[src/rtl/mem_io_pkg.sv]
`default_nettype none
//==============================================================================
// Module      : mem_io_pkg
// Description : Shared I/O offsets, decode select and UART state encodings
//               for the memory/I-O bridge.
// Revision    : 1.0 - initial release
//==============================================================================
package mem_io_pkg;

    localparam logic [7:0] OFF_GPIO      = 8'h00;
    localparam logic [7:0] OFF_BTN       = 8'h01;
    localparam logic [7:0] OFF_UART_DATA = 8'h02;
    localparam logic [7:0] OFF_UART_STAT = 8'h03;
    localparam logic [7:0] OFF_TICK      = 8'h04;

    typedef enum logic [1:0] {
        SEL_NONE = 2'd0,
        SEL_RAM  = 2'd1,
        SEL_IO   = 2'd2
    } sel_e;

    localparam logic [1:0] UART_IDLE  = 2'd0;
    localparam logic [1:0] UART_START = 2'd1;
    localparam logic [1:0] UART_DATA  = 2'd2;
    localparam logic [1:0] UART_STOP  = 2'd3;

endpackage
`default_nettype wire

[src/rtl/mem_io_bridge_if.sv]
`default_nettype none
//==============================================================================
// Module      : mem_io_bridge_if
// Description : Core-to-memory bus: address, write data/strobe, read data.
// Revision    : 1.0 - initial release
//==============================================================================
interface mem_io_bridge_if;

    logic [23:0] core_to_mem_address;
    logic [15:0] core_to_mem_data;
    logic        core_to_mem_write_enable;
    logic [15:0] mem_to_core_data;

    modport master (
        output core_to_mem_address,
        output core_to_mem_data,
        output core_to_mem_write_enable,
        input  mem_to_core_data
    );

    modport slave (
        input  core_to_mem_address,
        input  core_to_mem_data,
        input  core_to_mem_write_enable,
        output mem_to_core_data
    );

endinterface
`default_nettype wire

[src/rtl/uart_tx.sv]
`default_nettype none
//==============================================================================
// Module      : uart_tx
// Description : Byte FIFO feeding an 8N1 serializer (LSB first).
// Revision    : 1.0 - initial release
//==============================================================================
module uart_tx
    import mem_io_pkg::*;
#(
    parameter int FIFO_DEPTH = 8,
    parameter int BAUD_DIV   = 434
) (
    input  wire logic       clk,
    input  wire logic       rst_n,
    input  wire logic       push,
    input  wire logic [7:0] data,
    output logic            full,
    output logic            empty,
    output logic            busy,
    output logic            tx
);

    localparam int              c_aw        = $clog2(FIFO_DEPTH);
    localparam int              c_cw        = $clog2(BAUD_DIV + 1);
    localparam logic [c_cw-1:0] c_baud_last = c_cw'(BAUD_DIV - 1);

    logic [7:0]      r_mem [FIFO_DEPTH];
    logic [c_aw:0]   r_wptr;
    logic [c_aw:0]   r_rptr;
    logic [1:0]      r_state;
    logic [c_cw-1:0] r_baud_cnt;
    logic [2:0]      r_bit_idx;
    logic [7:0]      r_shift;
    logic            r_tx;

    logic            w_push_ok;
    logic            w_pop;
    logic            w_baud_done;
    logic [2:0]      w_next_idx;

    // Pointers carry one extra wrap bit so full and empty are distinguishable.
    assign empty       = (r_wptr == r_rptr);
    assign full        = (r_wptr[c_aw] != r_rptr[c_aw]) &&
                         (r_wptr[c_aw-1:0] == r_rptr[c_aw-1:0]);
    assign busy        = (r_state != UART_IDLE);
    assign tx          = r_tx;
    assign w_push_ok   = push && !full;
    assign w_pop       = (r_state == UART_IDLE) && !empty;
    assign w_baud_done = (r_baud_cnt == c_baud_last);
    assign w_next_idx  = r_bit_idx + 3'd1;

    always_ff @(posedge clk) begin
        if (w_push_ok) begin
            r_mem[r_wptr[c_aw-1:0]] <= data;
        end
    end

    always_ff @(posedge clk or negedge rst_n) begin
        if (!rst_n) begin
            r_wptr <= '0;
            r_rptr <= '0;
        end else begin
            if (w_push_ok) r_wptr <= r_wptr + (c_aw+1)'(1);
            if (w_pop)     r_rptr <= r_rptr + (c_aw+1)'(1);
        end
    end

    always_ff @(posedge clk or negedge rst_n) begin
        if (!rst_n) begin
            r_state    <= UART_IDLE;
            r_baud_cnt <= '0;
            r_bit_idx  <= '0;
            r_shift    <= '0;
            r_tx       <= 1'b1;
        end else begin
            case (r_state)
                UART_IDLE: begin
                    r_tx <= 1'b1;
                    if (!empty) begin
                        r_shift    <= r_mem[r_rptr[c_aw-1:0]];
                        r_baud_cnt <= '0;
                        r_tx       <= 1'b0;
                        r_state    <= UART_START;
                    end
                end
                UART_START: begin
                    if (w_baud_done) begin
                        r_baud_cnt <= '0;
                        r_bit_idx  <= '0;
                        r_tx       <= r_shift[0];
                        r_state    <= UART_DATA;
                    end else begin
                        r_baud_cnt <= r_baud_cnt + c_cw'(1);
                    end
                end
                UART_DATA: begin
                    if (w_baud_done) begin
                        r_baud_cnt <= '0;
                        if (r_bit_idx == 3'd7) begin
                            r_tx    <= 1'b1;
                            r_state <= UART_STOP;
                        end else begin
                            r_bit_idx <= w_next_idx;
                            r_tx      <= r_shift[w_next_idx];
                        end
                    end else begin
                        r_baud_cnt <= r_baud_cnt + c_cw'(1);
                    end
                end
                UART_STOP: begin
                    if (w_baud_done) begin
                        r_baud_cnt <= '0;
                        r_state    <= UART_IDLE;
                    end else begin
                        r_baud_cnt <= r_baud_cnt + c_cw'(1);
                    end
                end
                default: r_state <= UART_IDLE;
            endcase
        end
    end

endmodule
`default_nettype wire

[src/rtl/mem_io_bridge.sv]
`default_nettype none
//==============================================================================
// Module      : mem_io_bridge
// Description : Routes core accesses to block RAM or the I/O window (GPIO,
//               buttons, tick counter, UART TX). Optional macro:
//               BTN_DEBOUNCE_EN enables per-button debounce counters.
// Revision    : 1.0 - initial release
//==============================================================================
module mem_io_bridge
    import mem_io_pkg::*;
#(
    parameter int          RAM_ADDR_W      = 14,
    parameter logic [23:0] IO_BASE         = 24'hFFFF00,
    parameter int          FIFO_DEPTH      = 8,
    parameter int          BAUD_DIV        = 434,
    parameter int          TICK_DIV        = 50000,
    parameter int          DEBOUNCE_CYCLES = 65536
) (
    input  wire logic                  clk,
    input  wire logic                  rst_n,
    mem_io_bridge_if.slave             bus,
    output logic [RAM_ADDR_W-1:0]      ram_addr,
    output logic [15:0]                ram_wdata,
    output logic                       ram_we,
    input  wire logic [15:0]           ram_rdata,
    input  wire logic [3:0]            btn_in,
    output logic [15:0]                gpio_out,
    output logic                       uart_tx
);

`ifdef BTN_DEBOUNCE_EN
    localparam bit c_debounce = 1'b1;
`else
    localparam bit c_debounce = 1'b0;
`endif

    localparam int              c_tw        = $clog2(TICK_DIV + 1);
    localparam logic [c_tw-1:0] c_tick_last = c_tw'(TICK_DIV - 1);

    sel_e            w_sel;
    sel_e            r_sel;
    logic [7:0]      w_off;
    logic            w_io_we;
    logic            w_wr_gpio, w_wr_btn, w_wr_udata, w_wr_ustat, w_wr_tick;
    logic [15:0]     w_io_rdata;
    logic [15:0]     r_io_rdata;
    logic [15:0]     r_gpio;
    logic [3:0]      r_sync1, r_sync2, r_level_d, r_sticky;
    logic [3:0]      w_level, w_rise, w_clr;
    logic            r_ovf;
    logic            w_full, w_empty, w_busy;
    logic [15:0]     r_tick;
    logic [c_tw-1:0] r_tick_pre;

    assign w_off = bus.core_to_mem_address[7:0];

    always_comb begin
        w_sel = SEL_NONE;
        if (bus.core_to_mem_address[23:RAM_ADDR_W] == '0) begin
            w_sel = SEL_RAM;
        end else if (bus.core_to_mem_address[23:8] == IO_BASE[23:8]) begin
            w_sel = SEL_IO;
        end
    end

    assign ram_addr   = bus.core_to_mem_address[RAM_ADDR_W-1:0];
    assign ram_wdata  = bus.core_to_mem_data;
    assign ram_we     = bus.core_to_mem_write_enable && (w_sel == SEL_RAM);

    assign w_io_we    = bus.core_to_mem_write_enable && (w_sel == SEL_IO);
    assign w_wr_gpio  = w_io_we && (w_off == OFF_GPIO);
    assign w_wr_btn   = w_io_we && (w_off == OFF_BTN);
    assign w_wr_udata = w_io_we && (w_off == OFF_UART_DATA);
    assign w_wr_ustat = w_io_we && (w_off == OFF_UART_STAT);
    assign w_wr_tick  = w_io_we && (w_off == OFF_TICK);

    // Reads must never change state: the core parks on address 0 when idle.
    always_comb begin
        w_io_rdata = '0;
        case (w_off)
            OFF_GPIO:      w_io_rdata = r_gpio;
            OFF_BTN:       w_io_rdata = {8'h00, r_sticky, w_level};
            OFF_UART_STAT: w_io_rdata = {12'h000, r_ovf, w_busy, w_empty, w_full};
            OFF_TICK:      w_io_rdata = r_tick;
            default:       w_io_rdata = '0;
        endcase
    end

    assign bus.mem_to_core_data = (r_sel == SEL_RAM) ? ram_rdata  :
                                  (r_sel == SEL_IO)  ? r_io_rdata : 16'h0000;
    assign gpio_out = r_gpio;

    generate
        if (c_debounce) begin : g_debounce
            localparam int              c_dw      = $clog2(DEBOUNCE_CYCLES + 1);
            localparam logic [c_dw-1:0] c_db_last = c_dw'(DEBOUNCE_CYCLES - 1);
            for (genvar i = 0; i < 4; i++) begin : g_bit
                logic [c_dw-1:0] r_cnt;
                logic            r_lvl;
                always_ff @(posedge clk or negedge rst_n) begin
                    if (!rst_n) begin
                        r_cnt <= '0;
                        r_lvl <= 1'b0;
                    end else if (r_sync2[i] == r_lvl) begin
                        r_cnt <= '0;
                    end else if (r_cnt == c_db_last) begin
                        r_cnt <= '0;
                        r_lvl <= r_sync2[i];
                    end else begin
                        r_cnt <= r_cnt + c_dw'(1);
                    end
                end
                assign w_level[i] = r_lvl;
            end
        end else begin : g_raw_level
            assign w_level = r_sync2;
        end
    endgenerate

    assign w_rise = w_level & ~r_level_d;
    assign w_clr  = w_wr_btn ? bus.core_to_mem_data[7:4] : 4'h0;

    always_ff @(posedge clk or negedge rst_n) begin
        if (!rst_n) begin
            r_sel      <= SEL_NONE;
            r_io_rdata <= '0;
            r_gpio     <= '0;
            r_sync1    <= '0;
            r_sync2    <= '0;
            r_level_d  <= '0;
            r_sticky   <= '0;
            r_ovf      <= 1'b0;
            r_tick     <= '0;
            r_tick_pre <= '0;
        end else begin
            r_sel      <= w_sel;
            r_io_rdata <= w_io_rdata;
            r_sync1    <= btn_in;
            r_sync2    <= r_sync1;
            r_level_d  <= w_level;
            // A fresh press outranks a simultaneous clear.
            r_sticky   <= (r_sticky & ~w_clr) | w_rise;
            r_ovf      <= (r_ovf & ~(w_wr_ustat && bus.core_to_mem_data[3])) |
                          (w_wr_udata && w_full);
            if (w_wr_gpio) begin
                r_gpio <= bus.core_to_mem_data;
            end
            if (w_wr_tick) begin
                r_tick     <= '0;
                r_tick_pre <= '0;
            end else if (r_tick_pre == c_tick_last) begin
                r_tick_pre <= '0;
                r_tick     <= r_tick + 16'd1;
            end else begin
                r_tick_pre <= r_tick_pre + c_tw'(1);
            end
        end
    end

    uart_tx #(
        .FIFO_DEPTH (FIFO_DEPTH),
        .BAUD_DIV   (BAUD_DIV)
    ) u_uart_tx (
        .clk   (clk),
        .rst_n (rst_n),
        .push  (w_wr_udata),
        .data  (bus.core_to_mem_data[7:0]),
        .full  (w_full),
        .empty (w_empty),
        .busy  (w_busy),
        .tx    (uart_tx)
    );

endmodule
`default_nettype wire

[src/flat_wrapper.sv]
// flat-port wrapper written by rule: the top's interface ports become plain ports
module mem_io_bridge_flat import mem_io_pkg::*;
#(
    parameter int          RAM_ADDR_W      = 14,
    parameter logic [23:0] IO_BASE         = 24'hFFFF00,
    parameter int          FIFO_DEPTH      = 8,
    parameter int          BAUD_DIV        = 434,
    parameter int          TICK_DIV        = 50000,
    parameter int          DEBOUNCE_CYCLES = 65536
)
  (clk, rst_n, ram_addr, ram_wdata, ram_we, ram_rdata, btn_in, gpio_out, uart_tx, bus_core_to_mem_address, bus_core_to_mem_data, bus_core_to_mem_write_enable, bus_mem_to_core_data);
  mem_io_bridge_if bus_i ();
  input  wire logic clk;
  input  wire logic rst_n;
  output logic [RAM_ADDR_W-1:0] ram_addr;
  output logic [15:0] ram_wdata;
  output logic ram_we;
  input  wire logic [15:0] ram_rdata;
  input  wire logic [3:0] btn_in;
  output logic [15:0] gpio_out;
  output logic uart_tx;
  input wire logic [$bits(bus_i.core_to_mem_address)-1:0] bus_core_to_mem_address;
  input wire logic [$bits(bus_i.core_to_mem_data)-1:0] bus_core_to_mem_data;
  input wire logic [$bits(bus_i.core_to_mem_write_enable)-1:0] bus_core_to_mem_write_enable;
  output wire logic [$bits(bus_i.mem_to_core_data)-1:0] bus_mem_to_core_data;
  assign bus_i.core_to_mem_address = bus_core_to_mem_address;
  assign bus_i.core_to_mem_data = bus_core_to_mem_data;
  assign bus_i.core_to_mem_write_enable = bus_core_to_mem_write_enable;
  assign bus_mem_to_core_data = bus_i.mem_to_core_data;
  mem_io_bridge #(.RAM_ADDR_W(RAM_ADDR_W), .IO_BASE(IO_BASE), .FIFO_DEPTH(FIFO_DEPTH), .BAUD_DIV(BAUD_DIV), .TICK_DIV(TICK_DIV), .DEBOUNCE_CYCLES(DEBOUNCE_CYCLES)) u_core (.clk(clk), .rst_n(rst_n), .bus(bus_i), .ram_addr(ram_addr), .ram_wdata(ram_wdata), .ram_we(ram_we), .ram_rdata(ram_rdata), .btn_in(btn_in), .gpio_out(gpio_out), .uart_tx(uart_tx));
endmodule
[config.mk]
export PLATFORM = asap7
export DESIGN_NAME = mem_io_bridge_flat
export DESIGN_NICKNAME = d
export VERILOG_FILES = /design/src/rtl/mem_io_pkg.sv /design/src/rtl/mem_io_bridge_if.sv /design/src/rtl/uart_tx.sv /design/src/rtl/mem_io_bridge.sv /design/src/flat_wrapper.sv
export SDC_FILE = /design/constraint.sdc
export NUM_CORES = 1
export LEC_CHECK = 0
export BUFFER_PORTS_ARGS = -buffer_cell BUFx2_ASAP7_75t_R
export CAP_MARGIN = 5
export CORE_ASPECT_RATIO = 0.8
export CORE_MARGIN = 1.2
export CORE_UTILIZATION = 35
export CORNER = TC
export DETAILED_ROUTE_END_ITERATION = 10
export GPL_ROUTABILITY_DRIVEN = 0
export HOLD_SLACK_MARGIN = 15.0
export PLACE_DENSITY = 0.57
export SKIP_CTS_REPAIR_TIMING = 1
export SLEW_MARGIN = 20
export SYNTH_ARGS = -nofsm -noshare
export SYNTH_HDL_FRONTEND = slang
export SYNTH_SLANG_ARGS = --single-unit
export TNS_END_PERCENT = 5
[constraint.sdc]
# times in ps, capacitances in fF
create_clock -name clk -period 400 [get_ports clk]
set_input_delay 80 -clock clk [delete_from_list [all_inputs] [get_ports clk]]
set_output_delay 80 -clock clk [all_outputs]
set_load 1 [all_outputs]
[asap7_excerpts/config.mk]
# From asap7/config.mk (excerpt)
# The design's config.mk overrides what is set with ?=.
export DONT_USE_CELLS          = *x1p*_ASAP7* *xp*_ASAP7*
export DONT_USE_CELLS          += SDF* ICG*
export IO_PLACER_H             ?= M4
export IO_PLACER_V             ?= M5
export MIN_ROUTING_LAYER       ?= M2
export MIN_CLK_ROUTING_LAYER   ?= M4
export MAX_ROUTING_LAYER       ?= M7
[asap7_excerpts/tech.lef]
# From asap7/lef/asap7_tech_1x_201209.lef (excerpt)
LAYER M1
  TYPE ROUTING ;
  DIRECTION VERTICAL ;
  PITCH 0.036 ;
  WIDTH 0.018 ;
END M1
LAYER M2
  TYPE ROUTING ;
  DIRECTION HORIZONTAL ;
  WIDTH 0.018 ;
  PITCH 0.045 0.036 ;
END M2
LAYER M3
  TYPE ROUTING ;
  DIRECTION VERTICAL ;
  PITCH 0.036 ;
  WIDTH 0.018 ;
END M3
LAYER M4
  TYPE ROUTING ;
  DIRECTION HORIZONTAL ;
  PITCH 0.048 ;
  WIDTH 0.024 ;
END M4
LAYER M5
  TYPE ROUTING ;
  DIRECTION VERTICAL ;
  PITCH 0.048 ;
  WIDTH 0.024 ;
END M5
LAYER M6
  TYPE ROUTING ;
  DIRECTION HORIZONTAL ;
  PITCH 0.064 ;
  WIDTH 0.032 ;
END M6
LAYER M7
  TYPE ROUTING ;
  DIRECTION VERTICAL ;
  PITCH 0.064 ;
  WIDTH 0.032 ;
  TYPE ROUTING ;
  DIRECTION VERTICAL ;
END M7
# From asap7/lef/asap7sc7p5t_28_R_1x_220121a.lef (excerpt)
SITE asap7sc7p5t
  CLASS CORE ;
  SIZE 0.054 BY 0.270 ;
END asap7sc7p5t
[asap7_excerpts/setRC.tcl]
# From asap7/setRC.tcl (excerpt)
# kohm/um and fF/um, for estimates until the routed wires are extracted.
set_layer_rc -layer M2 -resistance 4.62311E-02 -capacitance 1.84542E-01
set_layer_rc -layer M3 -resistance 3.63251E-02 -capacitance 1.53955E-01
set_layer_rc -layer M4 -resistance 2.03083E-02 -capacitance 1.89434E-01
set_layer_rc -layer M5 -resistance 1.93005E-02 -capacitance 1.71593E-01
set_layer_rc -layer M6 -resistance 1.18619E-02 -capacitance 1.76146E-01
set_layer_rc -layer M7 -resistance 1.25311E-02 -capacitance 1.47030E-01
set_wire_rc -signal -resistance 3.23151E-02 -capacitance 1.73323E-01
set_wire_rc -clock -resistance 5.13971E-02 -capacitance 1.44549E-01
[asap7_excerpts/cells.lib]
/* Parts of the Liberty data used for synthesis and timing (excerpt, values as in the source).
   Cells: for some kinds of gate, the type with the most instances after synthesis. It also covers
   part of the worst setup path after layout. Delay tables are given for some arcs of that path. Of
   an arc's conditions, only those that set its delay on the path are kept. Further tables are
   examples, with their first few index points only. All files have the units and conditions of the
   first. Everything else is left out. */
/* asap7/lib/NLDM/asap7sc7p5t_INVBUF_RVT_TT_nldm_220122.lib.gz */
library (asap7sc7p5t_INVBUF_RVT_TT_nldm_211120) {
  delay_model : table_lookup;
  capacitive_load_unit (1,ff);
  leakage_power_unit : "1pW";
  time_unit : "1ps";
  voltage_unit : "1V";
  input_threshold_pct_fall : 50;
  input_threshold_pct_rise : 50;
  nom_temperature : 25;
  nom_voltage : 0.7;
  output_threshold_pct_fall : 50;
  output_threshold_pct_rise : 50;
  slew_lower_threshold_pct_fall : 10;
  slew_lower_threshold_pct_rise : 10;
  slew_upper_threshold_pct_fall : 90;
  slew_upper_threshold_pct_rise : 90;
  operating_conditions (PVT_0P7V_25C) {
    process : 1;
    temperature : 25;
    voltage : 0.7;
  }
  cell (INVx1_ASAP7_75t_R) {
    area : 0.04374;
    leakage_power () {
      value : 51.1588;
    }
    pin (Y) {
      direction : output;
      function : "!A";
    }
    pin (A) {
      direction : input;
      capacitance : 0.619928;
      rise_capacitance : 0.619928;
      fall_capacitance : 0.619647;
    }
  }
}
/* asap7/lib/NLDM/asap7sc7p5t_OA_RVT_TT_nldm_211120.lib.gz */
library (asap7sc7p5t_OA_RVT_TT_nldm_211120) {
  lu_table_template (delay_template_7x7_x1) {
    variable_1 : input_net_transition;
    variable_2 : total_output_net_capacitance;
  }
  cell (OA21x2_ASAP7_75t_R) {
    area : 0.10206;
    pin (Y) {
      direction : output;
      function : "(A1 * B) + (A2 * B)";
      timing () {
        related_pin : "A2";
        timing_sense : positive_unate;
        timing_type : combinational;
        cell_fall (delay_template_7x7_x1) {
          index_1 ("5, 10, 20, 40, 80, 160, 320");
          index_2 ("1.44, 2.88, 5.76, 11.52, 23.04, 46.08, 92.16");
          values ( \
            "23.7496, 27.2029, 32.9431, 43.0255, 62.0723, 99.6304, 174.522", \
            "25.1128, 28.5773, 34.3032, 44.415, 63.4473, 101.005, 175.893", \
            "28.2634, 31.7266, 37.4671, 47.5623, 66.6215, 104.268, 179.098", \
            "34.282, 37.7652, 43.53, 53.5663, 72.6427, 110.264, 185.039", \
            "42.9291, 46.6267, 52.5942, 62.9456, 82.053, 119.585, 194.456", \
            "55.0393, 59.0121, 65.3016, 75.7632, 95.0174, 132.842, 207.39", \
            "71.4792, 75.9554, 82.7653, 93.5677, 112.82, 150.28, 225.441" \
          );
        }
      }
    }
    pin (A1) {
      direction : input;
      capacitance : 0.554684;
      rise_capacitance : 0.547145;
      fall_capacitance : 0.554684;
    }
    pin (A2) {
      direction : input;
      capacitance : 0.584891;
      rise_capacitance : 0.583924;
      fall_capacitance : 0.584891;
    }
    pin (B) {
      direction : input;
      capacitance : 0.572654;
      rise_capacitance : 0.572654;
      fall_capacitance : 0.565111;
    }
  }
}
/* asap7/lib/NLDM/asap7sc7p5t_SEQ_RVT_TT_nldm_220123.lib */
library (asap7sc7p5t_SEQ_RVT_TT_nldm_220123) {
  power_lut_template (passive_power_template_7x1) {
    variable_1 : input_transition_time;
  }
  cell (DFFASRHQNx1_ASAP7_75t_R) {
    area : 0.37908;
    leakage_power () {
      value : 288.555;
    }
    pin (QN) {
      direction : output;
      function : "IQN";
    }
    pin (CLK) {
      direction : input;
      capacitance : 0.462899;
      rise_capacitance : 0.462899;
      fall_capacitance : 0.461096;
      internal_power () {
        when : "(!D * !RESETN * !SETN * !QN)";
        rise_power (passive_power_template_7x1) {
          index_1 ("5, 10");
          values ( \
            "0.267014, 0.264108" \
          );
        }
      }
    }
    pin (D) {
      direction : input;
      capacitance : 0.561679;
      rise_capacitance : 0.561679;
      fall_capacitance : 0.558755;
    }
    pin (RESETN) {
      direction : input;
      capacitance : 0.73979;
      rise_capacitance : 0.73979;
      fall_capacitance : 0.737324;
    }
    pin (SETN) {
      direction : input;
      capacitance : 1.07945;
      rise_capacitance : 1.07724;
      fall_capacitance : 1.07945;
    }
    ff (IQN,IQNN) {
      clear : "!SETN";
      clocked_on : "CLK";
      next_state : "!D";
      preset : "!RESETN";
    }
  }
}
/* asap7/lib/NLDM/asap7sc7p5t_SIMPLE_RVT_TT_nldm_211120.lib.gz */
library (asap7sc7p5t_SIMPLE_RVT_TT_nldm_211120) {
  lu_table_template (delay_template_7x7_x1) {
    variable_1 : input_net_transition;
    variable_2 : total_output_net_capacitance;
  }
  power_lut_template (power_template_7x7_x1) {
    variable_1 : input_transition_time;
    variable_2 : total_output_net_capacitance;
  }
  cell (OR4x1_ASAP7_75t_R) {
    area : 0.10206;
    leakage_power () {
      value : 88.8269;
    }
    pin (Y) {
      direction : output;
      function : "(A) + (B) + (C) + (D)";
      internal_power () {
        related_pin : "D";
        rise_power (power_template_7x7_x1) {
          index_1 ("5, 10, 20");
          index_2 ("0.72, 1.44");
          values ( \
            "0.0961952, 0.100153", \
            "0.0931204, 0.0968892", \
            "0.0891498, 0.0918894" \
          );
        }
      }
    }
    pin (A) {
      direction : input;
      capacitance : 0.596175;
      rise_capacitance : 0.596175;
      fall_capacitance : 0.592498;
    }
    pin (B) {
      direction : input;
      capacitance : 0.551855;
      rise_capacitance : 0.541074;
      fall_capacitance : 0.551855;
    }
    pin (C) {
      direction : input;
      capacitance : 0.547777;
      rise_capacitance : 0.537029;
      fall_capacitance : 0.547777;
    }
    pin (D) {
      direction : input;
      capacitance : 0.567232;
      rise_capacitance : 0.554792;
      fall_capacitance : 0.567232;
    }
  }
  cell (XNOR2x2_ASAP7_75t_R) {
    area : 0.16038;
    pin (Y) {
      direction : output;
      function : "(A * B) + (!A * !B)";
      timing () {
        related_pin : "B";
        timing_sense : negative_unate;
        timing_type : combinational;
        when : "!A";
        cell_rise (delay_template_7x7_x1) {
          index_1 ("5, 10, 20, 40, 80, 160, 320");
          index_2 ("1.44, 2.88, 5.76, 11.52, 23.04, 46.08, 92.16");
          values ( \
            "28.2009, 31.5034, 37.5101, 49.0756, 71.9245, 117.524, 208.631", \
            "29.7374, 33.0178, 39.0257, 50.5758, 73.4686, 119.048, 210.176", \
            "32.7222, 36.0274, 42.0367, 53.5888, 76.4557, 122.054, 213.177", \
            "37.669, 40.9712, 46.978, 58.5278, 81.3783, 126.973, 218.096", \
            "44.5061, 47.8157, 53.7842, 65.2982, 88.2336, 133.836, 224.96", \
            "53.7529, 57.0743, 63.1054, 74.6642, 97.5038, 143.118, 234.351", \
            "66.361, 69.7337, 75.8047, 87.4162, 110.3, 156.066, 247.003" \
          );
        }
      }
    }
    pin (A) {
      direction : input;
      capacitance : 0.972655;
      rise_capacitance : 0.968393;
      fall_capacitance : 0.972655;
    }
    pin (B) {
      direction : input;
      capacitance : 0.940348;
      rise_capacitance : 0.940348;
      fall_capacitance : 0.83577;
    }
  }
}
# Cells and area after synthesis, for the excerpt's cell types
# synth_cells_by_type
cell_type	n	area_um2
INVx1	151	6.605
DFFASRHQNx1	114	43.215
OR4x1	93	9.492
OA21x2	72	7.348
XNOR2x2	15	2.406
types not in the excerpt (34)	563	70.786
total	1008	139.851

# Cell delays on the worst setup path of the routed design
# Extracted parasitics: loads include the wires, and delays are computed at the effective capacitance, not at the whole load.
# layout_launch
path_kind	register to register
launch_clock_arrival_ps	79.4
# layout_arcs
cell_type	arc	edge_in_out	input_wire_delay_ps	input_transition_ps	fanout	load_fF	arc_delay_ps
DFFASRHQNx1	CLK->QN	rise->fall	0.0	13.5	9	7.97	91.4
XNOR2x2	B->Y	fall->rise	0.3	73.7	1	0.64	41.6
AND4x1	A->Y	rise->rise	0.0	11.1	10	7.18	55.8
OR3x1	B->Y	rise->rise	2.4	73.1	9	8.10	55.3
NOR3x1	C->Y	rise->fall	3.5	79.7	8	6.00	55.5
OA21x2	A2->Y	fall->fall	0.5	62.4	1	0.65	37.2
# layout_path_end
arrival_ps	422.9
required_ps	472.1
path_slack_ps	49.2

==> metrics.md <==
| Metric | Value |
|---|---|
| DR vias | `9986` |
| Post-synthesis cell type count | `39` |
| Worst path arrival time | `between 400 and 500 ps` |
| Max Freq | `~2900 MHz` |
| Nets | `1263` |
| Sw Pwr | `~250 uW` |
| Post-Syn Area | `approximately 140 um2` |
| Outcome | `finished, final reports clean` |
| Leak Pwr | `~140 nW` |
| Clock buffer depth | `2` |
| Int Pwr | `about 770 uW` |
| Synthesis-to-layout area growth | `14.7%` |
| Fin cells | `between 1000 and 1500` |
| CP required | `~470 ps` |
| Fin Setup TNS | `0 ps` |
| Die area | `about 500 um2` |
| Final period util | `0.877` |
| First-pass GRT wire length | `4840 um` |
| # Max-Cap Violations | `0` |
| Number of vias per cell | `7.44` |
| Seq pwr share | `0.401` |
| H-tree depth | `4` |
| Comb pwr share | `0.044` |
| Fin crit period | `around 350 ps` |
| Commonest non-fill, non-tap cell in the layout | `INVx1` |
| Syn avg cell area | `0.139 um2` |
| Fill count | `between 1500 and 2000` |
| Placed cell areas | `between 150 and 200 um2` |
| Worst vdd ir | `around 3.4 mV` |
| DRC violations left | `0` |
| Most frequent cells in the layout | `INVx1, BUFx2, DFFASRHQNx1, TIEHIx1, OR4x1` |
| Ports | `roughly 130` |
| Number of global-route vias before repair | `8734` |
| Die W | `about 25 um` |
| Critical path endpoint category | `register` |
| Final Routed Wirelength | `roughly 3200 um` |
| Fin. Hold Viols | `0` |
| Remaining antenna violation count | `0` |
| N_diodes | `0` |
| Largest net degree at the start of global routing | `52` |
| CTS Buf Count | `17` |
| Final Setup Violations | `0` |
| Drt wl/cell | `2.37 um` |
| Sink Count | `178` |
| Starting DRT DRC Count | `315` |
| Die Y | `between 20 and 25 um` |
| Yosys warning total | `1` |
| Crit-path max FO | `10` |
| Pwr dens | `around 6400 mW/mm2` |
| Ys flop type | `DFFASRHQNx1` |
| Detailed Place HPWL | `2300 um` |
| Core ar. | `about 390 um2` |
| Worst slew pin tran | `157 ps` |
| Sequential fraction of the synthesis area | `0.442` |
| Startpoint Class | `register` |
| Initial Utilization | `0.357` |
| Dpl cells | `1307` |
| Root buf cell | `BUFx8` |
| Flops & latches, synth | `~180` |
| Slew headroom | `0.510` |
| Design Power | `roughly 1.0 mW` |
| Fraction of layout instances using a drive strength above 1 | `0.314` |
| Worst skew pair latency | `around 80 ps` |
| Kind of critical path | `register to register` |
| Total track usage | `0.0764` |
| CTS clock-pin slew for the worst setup and hold paths | `~14 ps` |
| Final max-slew violation count | `0` |
| IO Port Bufs | `approximately 130` |
| Switching share of total power | `0.246` |
| Gr ovfl total | `0` |
| R2R depth | `5` |
| Setup Skew | `~9.1 ps` |
| CTS tree | `built` |
| Fraction of registers with async set/reset | `0.640` |
| Clk pwr share | `0.555` |
| Initial DRT Pass Iterations | `4` |
| Hold Crit Class | `input port to asynchronous set/reset pin` |
| Syn Inst Count | `approximately 1000` |
| RSZ-0062 raised after global routing | `false` |
| Finished Cell Area | `roughly 160 um2` |
| Row cnt | `65` |
-- stage by stage --
step	worst slack [ps]	hold slack [ps]	utilization
final	49.2	16.8	0.410
after floorplan	73.8	46.6	-
after global placement	37.3	47.5	0.391
after CTS	54.3	-2.05	0.409
after detailed placement	34.2	47.2	0.391
after global routing	40.4	15.2	0.410
-- cell type report --
type	count	area (um2)	share of cell area
Inverter	151	6.60	0.0412
Tap cell	130	3.79	0.0236
Sequential cell	178	61.9	0.386
Clock inverter	6	0.510	0.00318
Tie cell	114	4.99	0.0311
Timing Repair Buffer	161	12.6	0.0783
Multi-Input combinational cell	577	63.5	0.396
Clock buffer	26	6.59	0.0411
-- final timing paths --
kind | to | slack [ps] | startpoint
setup / recovery | u_core.u_uart_tx.r_mem[0][2]$_DFFE_PP_ | 49 | u_core.u_uart_tx.r_wptr[1]$_DFFE_PN0P_
hold / removal | u_core.gpio_out[15]$_DFFE_PN0P_ | 17 | rst_n
setup reg to reg | u_core.u_uart_tx.r_mem[0][2]$_DFFE_PP_ | 49 | u_core.u_uart_tx.r_wptr[1]$_DFFE_PN0P_
hold reg to reg | u_core.r_sync2[2]$_DFF_PN0_ | 47 | u_core.r_sync1[2]$_DFF_PN0_
max in group asynchronous | u_core.r_tick[3]$_DFFE_PN0P_ | 273 | rst_n
min in group clk | u_core.r_sync1[0]$_DFF_PN0_ | 18 | btn_in[0]
-- layer usage --
layer	vias up	GRT usage	wire [um]
M3	599	0.134	1390
M7	-	0	0
M2	5545	0.201	1380
M1	3725	-	-
M5	0	0.0213	122
M6	0	0	0
M4	117	0.0206	282
-- synth_stat cells, types with 23 or more instances --
cell / count / area, um2
AND3x1: 37 / 3.24
AO21x1: 33 / 2.89
AO22x1: 23 / 3.02
AOI21x1: 23 / 2.68
BUFx2: 84 / 6.12
DFFASRHQNx1: 114 / 43.2
DFFHQNx1: 64 / 18.7
INVx1: 151 / 6.60
NAND2x1: 52 / 4.55
OA211x2: 33 / 3.85
OA21x2: 72 / 7.35
OR3x1: 37 / 3.24
OR4x1: 93 / 9.49
-- kinds of logic after synthesis --
group,after synthesis,synth area share
other cells,1,0.000313
simple gates,315,0.228
compound gates,238,0.198
xor+xnor,24,0.0275
buf+inv,252,0.103
flops,178,0.442
-- power by group through the flow --
stage	registers, mW	logic (mW)	clock network (mW)
final	0.411	0.0447	0.569
after global routing	0.411	0.0480	0.591
after CTS	0.412	0.0442	0.573
after detailed placement	0.422	0.0441	0
after global placement	0.422	0.0439	0
after floorplan	0.422	0.0209	0
-- worst max-delay path: stages (launching register included) --
cell and delay [ps]:
DFFASRHQNx1 91, XNOR2x2 42, AND4x1 56, OR3x1 55, NOR3x1 56, OA21x2 37
-- flip-flops by register name (all words and copies together) (netlist names) --
name and count:
u_core.u_uart_tx.r_mem 64, u_core.gpio_out 16, u_core.r_io_rdata 16, u_core.r_tick 16, u_core.r_tick_pre 16, u_core.u_uart_tx.r_baud_cnt 9, u_core.u_uart_tx.r_shift 8, u_core.r_level_d 4
u_core.r_sticky 4, u_core.r_sync1 4, u_core.r_sync2 4, u_core.u_uart_tx.r_rptr 4, u_core.u_uart_tx.r_wptr 4, u_core.u_uart_tx.r_bit_idx 3, u_core.r_sel 2, u_core.u_uart_tx.r_state 2
u_core.r_ovf 1, u_core.u_uart_tx.tx 1
Note: power is estimated with default switching activity, not from simulation.
